## src/rtl/dmem_uart_pkg.sv

```systemverilog
// rtl/dmem_uart_pkg.sv - MMIO offsets, STATUS bit positions and TX FSM states for dmem_uart_bridge
package dmem_uart_pkg;

    localparam logic [1:0] MMIO_TXDATA = 2'd0;
    localparam logic [1:0] MMIO_STATUS = 2'd1;
    localparam logic [1:0] MMIO_CYCLES = 2'd2;

    localparam int STAT_BUSY      = 0;
    localparam int STAT_FULL      = 1;
    localparam int STAT_EMPTY     = 2;
    localparam int STAT_OVF       = 3;
    localparam int STAT_COUNT_LSB = 4;

    typedef enum logic [1:0] {
        ST_IDLE  = 2'd0,
        ST_START = 2'd1,
        ST_DATA  = 2'd2,
        ST_STOP  = 2'd3
    } tx_state_e;

endpackage

```

## src/rtl/uart_tx_fifo.sv

```systemverilog
// rtl/uart_tx_fifo.sv - synchronous byte FIFO with first-word-fall-through read port
module uart_tx_fifo #(
    parameter int DEPTH = 8
) (
    input  logic                     clk,
    input  logic                     reset,
    input  logic                     push,
    input  logic [7:0]               push_data,
    input  logic                     pop,
    output logic [7:0]               pop_data,
    output logic                     full,
    output logic                     empty,
    output logic [$clog2(DEPTH):0]   count
);
    localparam int AW = $clog2(DEPTH);

    logic [7:0]    mem_q [DEPTH];
    logic [AW-1:0] wr_ptr_q, wr_ptr_d;
    logic [AW-1:0] rd_ptr_q, rd_ptr_d;
    logic [AW:0]   count_q, count_d;
    logic          do_push, do_pop;

    assign full     = (count_q == (AW+1)'(DEPTH));
    assign empty    = (count_q == '0);
    assign count    = count_q;
    assign pop_data = mem_q[rd_ptr_q];

    // A pop frees a slot in the same cycle, so a push into a full FIFO is accepted then.
    always_comb begin
        do_pop   = pop && !empty;
        do_push  = push && (!full || do_pop);
        wr_ptr_d = wr_ptr_q + AW'(do_push);
        rd_ptr_d = rd_ptr_q + AW'(do_pop);
        count_d  = count_q + (AW+1)'(do_push) - (AW+1)'(do_pop);
    end

    always_ff @(posedge clk) begin
        if (reset) begin
            wr_ptr_q <= '0;
            rd_ptr_q <= '0;
            count_q  <= '0;
        end else begin
            wr_ptr_q <= wr_ptr_d;
            rd_ptr_q <= rd_ptr_d;
            count_q  <= count_d;
        end
    end

    always_ff @(posedge clk) begin
        if (do_push) begin
            mem_q[wr_ptr_q] <= push_data;
        end
    end

endmodule

```

## src/rtl/dmem_uart_bridge.sv

```systemverilog
// rtl/dmem_uart_bridge.sv - data RAM plus memory-mapped UART TX; DMEM_UART_CYCLE_COUNTER_EN adds the CYCLES counter
module dmem_uart_bridge
    import dmem_uart_pkg::*;
#(
    parameter int DMEM_WORDS   = 64,
    parameter int FIFO_DEPTH   = 8,
    parameter int CLKS_PER_BIT = 16
) (
    input  logic        clk,
    input  logic        reset,
    input  logic        memwrite,
    input  logic [31:0] aluout,
    input  logic [31:0] writedata,
    output logic [31:0] readdata,
    output logic        uart_tx
);
    localparam int RAM_AW = $clog2(DMEM_WORDS);
    localparam int BAUD_W = $clog2(CLKS_PER_BIT);
    localparam int CNT_W  = $clog2(FIFO_DEPTH) + 1;

    logic [31:0]       ram_q [DMEM_WORDS];
    logic [RAM_AW-1:0] ram_idx;
    logic              mmio_sel;
    logic [1:0]        mmio_off;
    logic              txdata_wr, status_wr, push_drop;

    logic              fifo_pop, fifo_full, fifo_empty;
    logic [7:0]        fifo_data;
    logic [CNT_W-1:0]  fifo_count;

    tx_state_e         state_q, state_d;
    logic [BAUD_W-1:0] baud_q, baud_d;
    logic [2:0]        bit_idx_q, bit_idx_d;
    logic [7:0]        shift_q, shift_d;
    logic              tx_q, tx_d;
    logic              ovf_q, ovf_d;
    logic              baud_last;
    logic [31:0]       cycles_val;
    logic              unused_bits;

    assign ram_idx     = aluout[RAM_AW+1:2];
    assign mmio_sel    = aluout[31];
    assign mmio_off    = aluout[3:2];
    assign txdata_wr   = memwrite && mmio_sel && (mmio_off == MMIO_TXDATA);
    assign status_wr   = memwrite && mmio_sel && (mmio_off == MMIO_STATUS);
    assign push_drop   = txdata_wr && fifo_full && !fifo_pop;
    assign baud_last   = (baud_q == BAUD_W'(CLKS_PER_BIT - 1));
    assign uart_tx     = tx_q;
    assign unused_bits = ^{aluout[30:RAM_AW+2], aluout[1:0], writedata[31:8]};

    uart_tx_fifo #(.DEPTH(FIFO_DEPTH)) u_fifo (
        .clk       (clk),
        .reset     (reset),
        .push      (txdata_wr),
        .push_data (writedata[7:0]),
        .pop       (fifo_pop),
        .pop_data  (fifo_data),
        .full      (fifo_full),
        .empty     (fifo_empty),
        .count     (fifo_count)
    );

    always_ff @(posedge clk) begin
        if (memwrite && !mmio_sel) begin
            ram_q[ram_idx] <= writedata;
        end
    end

`ifdef DMEM_UART_CYCLE_COUNTER_EN
    logic [31:0] cycles_q, cycles_d;

    always_comb cycles_d = cycles_q + 32'd1;

    always_ff @(posedge clk) begin
        if (reset) cycles_q <= '0;
        else       cycles_q <= cycles_d;
    end

    assign cycles_val = cycles_q;
`else
    assign cycles_val = '0;
`endif

    always_comb begin
        readdata = '0;
        if (!mmio_sel) begin
            readdata = ram_q[ram_idx];
        end else begin
            case (mmio_off)
                MMIO_STATUS: begin
                    readdata[STAT_COUNT_LSB +: 4] = 4'(fifo_count);
                    readdata[STAT_OVF]            = ovf_q;
                    readdata[STAT_EMPTY]          = fifo_empty;
                    readdata[STAT_FULL]           = fifo_full;
                    readdata[STAT_BUSY]           = (state_q != ST_IDLE);
                end
                MMIO_CYCLES: readdata = cycles_val;
                default:     readdata = '0;
            endcase
        end
    end

    always_comb begin
        state_d   = state_q;
        baud_d    = baud_q;
        bit_idx_d = bit_idx_q;
        shift_d   = shift_q;
        tx_d      = tx_q;
        fifo_pop  = 1'b0;
        ovf_d     = ovf_q;

        if (status_wr && writedata[STAT_OVF]) ovf_d = 1'b0;
        if (push_drop)                        ovf_d = 1'b1;

        case (state_q)
            ST_IDLE: begin
                if (!fifo_empty) begin
                    fifo_pop = 1'b1;
                    shift_d  = fifo_data;
                    baud_d   = '0;
                    tx_d     = 1'b0;
                    state_d  = ST_START;
                end
            end
            ST_START: begin
                if (baud_last) begin
                    baud_d    = '0;
                    bit_idx_d = '0;
                    tx_d      = shift_q[0];
                    state_d   = ST_DATA;
                end else begin
                    baud_d = baud_q + BAUD_W'(1);
                end
            end
            ST_DATA: begin
                if (baud_last) begin
                    baud_d = '0;
                    if (bit_idx_q == 3'd7) begin
                        tx_d    = 1'b1;
                        state_d = ST_STOP;
                    end else begin
                        bit_idx_d = bit_idx_q + 3'd1;
                        shift_d   = {1'b0, shift_q[7:1]};
                        tx_d      = shift_q[1];
                    end
                end else begin
                    baud_d = baud_q + BAUD_W'(1);
                end
            end
            ST_STOP: begin
                if (baud_last) begin
                    baud_d  = '0;
                    state_d = ST_IDLE;
                end else begin
                    baud_d = baud_q + BAUD_W'(1);
                end
            end
            default: state_d = ST_IDLE;
        endcase
    end

    always_ff @(posedge clk) begin
        if (reset) begin
            state_q   <= ST_IDLE;
            baud_q    <= '0;
            bit_idx_q <= '0;
            shift_q   <= '0;
            tx_q      <= 1'b1;
            ovf_q     <= 1'b0;
        end else begin
            state_q   <= state_d;
            baud_q    <= baud_d;
            bit_idx_q <= bit_idx_d;
            shift_q   <= shift_d;
            tx_q      <= tx_d;
            ovf_q     <= ovf_d;
        end
    end

endmodule

```

## config.mk

```make
export PLATFORM = asap7
export DESIGN_NAME = dmem_uart_bridge
export DESIGN_NICKNAME = d
export VERILOG_FILES = /design/src/rtl/dmem_uart_pkg.sv /design/src/rtl/uart_tx_fifo.sv /design/src/rtl/dmem_uart_bridge.sv
export SDC_FILE = /design/constraint.sdc
export NUM_CORES = 2
export LEC_CHECK = 0
export BUFFER_PORTS_ARGS = -buffer_cell BUFx4_ASAP7_75t_R
export CORE_MARGIN = 1.2
export CORE_UTILIZATION = 50
export CORNER = BC
export CTS_CLUSTER_DIAMETER = 8
export DETAILED_ROUTE_END_ITERATION = 8
export GPL_ROUTABILITY_DRIVEN = 0
export GPL_TIMING_DRIVEN = 1
export PLACE_DENSITY = 0.75
export SETUP_SLACK_MARGIN = 20.0
export SLEW_MARGIN = 20
export SYNTH_ARGS = -nofsm -noshare
export SYNTH_HDL_FRONTEND = slang
export SYNTH_SLANG_ARGS = --single-unit
```

## constraint.sdc

```tcl
# times in ps, capacitances in fF
create_clock -name clk -period 380 [get_ports clk]
set_clock_uncertainty 10 [all_clocks]
set_input_delay 76 -clock clk [delete_from_list [all_inputs] [get_ports clk]]
set_output_delay 76 -clock clk [all_outputs]
set_load 5 [all_outputs]
```

Yosys cells after proc, flatten, opt, wreduce, memory -nomap -nowiden
Memories as Yosys holds them, arrays and structs flattened. A register that Yosys moved wholly into a read port is not among the register bits.
Cells that the tools add are included.

cells by class
  add/sub/neg operators = 6
  equal/unequal tests = 13
  multiplexer cells = 33
  reduce and logical (&&, ||, !) cells = 27

operators with widths
  kind                 count
  $mux 32              1
  $mux 8               4
  $pmux 8 s2           1
  $mux 1               12
  $mux 3               4
  $ne 2x2->1 const B   6
  $reduce_and 4->1     3
  $mux 2               5
  $logic_and 1x1->1    9
  $eq 4x4->1 const B   2
  $mux 4               2
  $pmux 2 s4           1
  $pmux 4 s2           1
  $reduce_bool 2->1    4
  $add 3x1->3          2
  $pmux 3 s2           1
  $reduce_and 5->1     1
  $add 4x1->4          1
  $add 4x1->4 const B  1
  $eq 2x1->1 const B   2
  $eq 2x2->1 const B   2
  $logic_not 1->1      4
  $logic_not 2->1      2
  $logic_not 4->1      1
  7 further kinds      7

storage, ports and cells
  bits in registers = 29
  RAM bits = 2,112
  input bits = 67
  logic and storage cells = 90
  memories kept = 2

memory list
  name          words  width  read ports  clocked after Yosys merged registers in  wr ports  RTL line                text
  ram_q         64     32     1           0                                        1         dmem_uart_bridge.sv:21  logic [31:0] ram_q [DMEM_WORDS];
  u_fifo.mem_q  8      8      1           1                                        1         uart_tx_fifo.sv:17      logic [7:0] mem_q [DEPTH];

Longest topological paths before layout
  depth after elaboration = 8
  depth in mapped cells = 11

Cells and area by module
Synthesis repeated with hierarchy kept, for this count alone.

second synthesis, totals
  cell total of the unflattened synthesis = 11,376
  area, all modules = 1,432.412 sq um

by module, submodules not included
  module            instances  cells an instance  area each (sq um)  sequential area each (sq um)
  dmem_uart_bridge  1          10,932             1,378.029          602.737
  uart_tx_fifo      1          444                54.383             21.578

Worst setup path after synthesis
No wires, ideal clock.

  kind = input to output
  from = input aluout[2]
  to = output readdata[8]
  arrival = 276.5 ps
  slack = 17.5 ps
  cell stages on the path = 9
  path buffers = 4
  cell sequence = BUFx4f BUFx6f BUFx4f BUFx2 OA211x2 OR3x1 OA211x2 AO21x1 AO222x2

on the way
  word-level cells in the longest chain between the ends = 2

ends and longest elaborated chain
  what           RTL line                text
  from (decl)    dmem_uart_bridge.sv:12  input logic [31:0] aluout,
  $mem_v2 64x32  --
  $mux 32        dmem_uart_bridge.sv:86  if (!mmio_sel) begin
  to (decl)      dmem_uart_bridge.sv:14  output logic [31:0] readdata,

No other way between the ends.

Final worst setup path
  from = input aluout[3]
  to = output readdata[14]

The elaborated chain is that of the path after synthesis.

==> metrics.txt <==
total CTS buffers 121; top_reg_cell synth DFFHQNx1; Mapped Cells 11500; dominant cells by area after synthesis DFFHQNx1 (43%), AO21x1 (14%), NOR2x1 (12%); DR WL/cell 3.06 um; max cap viols 0; H-tree depth 3; number of global-route vias before repair 88900; Die Span X 56.0 um; power density over cell area 15500 nW/um2; Period Utilization, post-route 113%; clock sink count 2141; largest net degree at the start of global routing 74; Worst Hold Class input pin to flop; Comb power frac 18.6%; leakage 1.03 uW; Inst Count DP 11700; cells along the critical path BUFx12f > BUFx3 > BUFx24 > OA211x2 > OR3x1 > AO33x2 > OR2x2 > OA21x2 > BUFx6f; vias per cell 8.48; Net Sw Power 6260 uW; final-report hold violation count 0; die height 56.0 um; Pint 18100 uW; Post-Place Cell Area 1450 um2; Ant. Diodes 0; Worst-Skew Late Latency 95 ps; wire length on M4 5590 um; Vias 103000; Max Root-Sink Buffers 3; fraction of layout cells with a size suffix above 1 22.8%; Crit. End Element output port; unrepaired setup endpoints after global routing yes; clock root buffer BUFx16f; worst stage delay on the critical path 51 ps; slowest CP cell OA211x2; # nets final 11500; Total GRT Usage 13.5%; Worst-Margin Slew 267 ps; CP Launch Type input pin; failing checks negative setup slack; area leader, netlist DFFHQNx1; GRT Residual Overflow 0; port buffer count 74; Routed WL 37200 um; hpwl dp 23800 um; core area 2860 um2; Yosys top cell area share 43.4%; post-place setup slack -43.4 ps; CP required 294 ps; DRT antenna net count 0; wl on M2 12800 um; top-count cell post-synth AO21x1; first-pass GRT wire length 53200 um; distinct cell type count after synthesis 37; Setup TNS -1125 ps; CTS tree built; Clk pwr share 35.1%; sequential fraction of the synthesis area 43.4%; Syn Area/Cell 0.125 um2; Slew Viols, Final 0; 1st-pass router iterations 6; Area Growth Syn to Fin 9.38%; CTS clk-pin slew, worst paths 18 ps; crit-path max FO 66; Async SR Flop Fraction 0%; Rel. slew slack 16.5%; Syn Nets 11600; M3 WL 17800 um; Min Clock Period, post-route 428 ps; Synth Cell Area 1440 um2; initial drt markers 2940; Remaining DRCs 0; post-route setup slack -48.0 ps; Max Fclk 2340 MHz; fin area 1570 um2; Setup Viol. Count Final 32; Die Area 3140 um2; Flop pwr share 46.3%; register bit total from synthesis 2141; Synth top cells by count AO21x1 (2289), DFFHQNx1 (2141), NOR2x1 (1956); Crit Path Category input pin to output port; VDD IR max 10.4 mV; I/O Pins 100; status complete, but fails checks; yosys warns 1; Post-Layout Cell Count 12100; switching share of power 25.8%; Starting Density 50.2%; data arrival time of the worst path 342 ps; Core Rows 198
## power groups by stage
stage / clock [uW] / combinational, uW / sequential (uW)
3_5_place_dp: 0 / 4240 / 11500
2_1_floorplan: 0 / 3820 / 11400
6_report: 8550 / 4520 / 11300
3_3_place_gp: 0 / 4190 / 11500
5_1_grt: 8780 / 4690 / 11300
4_1_cts: 8540 / 4440 / 11300
## cell usage in the layout, fill, tap and decap left out, types with 7 or more instances in the layout
cell      netlist  layout
BUFx12f         0     132
BUFx6f         11     304
AOI211x1       12      12
INVx5           0      14
BUFx3         227     379
NOR2x1       1956    1955
AND4x1          8       7
OA31x2          7       7
NAND2x1       899     890
AOI21x1        17      17
OA21x2        145     145
XNOR2x2         7       7
AOI22x1        26      26
OAI21x1        33      33
AO22x1         46      46
OR3x1         442     442
OR4x1          34      34
OA211x2       844     844
BUFx24          0     135
OR2x2          51      51
AO32x1         10      10
INVx8           0      11
NOR2x2         24      25
AND2x2        293     288
BUFx12          0      10
BUFx4f         15      64
AO21x1       2289    2289
NAND2x2         0       9
AO222x2        18      18
INVx3           0      12
AO33x2         55      55
INVx6           0       9
AND3x1        164     164
BUFx4           1      55
BUFx2         873      14
DFFHQNx1     2141    2141
INVx1         837     836
## flip-flops by register name (all words and copies together) (netlist names), 2 cells and up
register / cells
u_fifo.count: 4
u_fifo.rd_ptr_q: 3
shift_q: 8
ram_q: 2048
state_q: 2
baud_q: 4
bit_idx_q: 3
u_fifo.wr_ptr_q: 3
u_fifo.mem_q: 64
## metal layers
layer | track usage, % | part of all wire [%] | vias up
M3 | 27.4 | 48 | 7918
M6 | 0.0117 | 0.073 | 11
M4 | 3.05 | 15 | 594
M1 | - | - | 37900
M2 | 32.7 | 34 | 56500
M7 | 0.0979 | 0.11 | -
M5 | 2.38 | 2.7 | 22
## critical path, delay by kind of cell
family          cells  cell delay [ps]
simple gates        2               40
buf+inv             4               79
compound gates      3              103
## path summary, 6_finish.rpt
check / startpoint / slack (ps) / to / cells past startpoint
max: aluout[3] / -48 / readdata[14] / 9
min: writedata[26] / 13 / ram_q[5][26]$_DFFE_PP_ / 2
min reg2reg: shift_q[4]$_SDFFE_PP0P_ / 32 / shift_q[3]$_SDFFE_PP0P_ / 2
max reg2reg: state_q[1]$_SDFFE_PP0P_ / 70 / u_fifo.count[2]$_SDFF_PP0_ / 8
## through the flow
stage	hold slack (ps)	power (uW)	util [%]
CTS	0.00451	24200	54.5
detailed placement	34.5	15800	50.7
finish	13.2	24300	54.9
global route	8.15	24800	54.9
floorplan	33.6	15300	-
global placement	34.5	15700	50.7
## cells by family (layout without fill, tap and decap cells)
group / count (synthesis) / count (layout) / share of synthesized area [%]
adder cells (fa/ha/maj): 1 / 1 / 0.0142
buffers and inverters: 1966 / 2008 / 8.60
XOR/XNOR: 7 / 7 / 0.0781
AND/OR/NAND/NOR: 3877 / 3877 / 23.8
AO/OA/AOI/OAI: 3510 / 3510 / 24.1
flip-flops: 2141 / 2141 / 43.4
## layout make-up
| cell class | instances | area [um2] |
|---|---|---|
| Clock buffer | 160 | 61.3 |
| Clock inverter | 70 | 13.9 |
| Fill cell | 13000 | 1290 |
| Inverter | 839 | 37.0 |
| Multi-Input combinational cell | 7395 | 690 |
| Sequential cell | 2141 | 624 |
| Tap cell | 596 | 17.4 |
| Timing Repair Buffer | 939 | 128 |
## timing repair
action | CTS | global route
pin swaps | 190 | 122
gates cloned | 65 | 24
gates resized for setup | 352 | 113
hold endpoints to repair | 15 | 0
setup endpoints to repair | 32 | 32
setup buffers | 68 | 37
hold buffers | 5 | 0
Power figures use the tool's default switching activity.
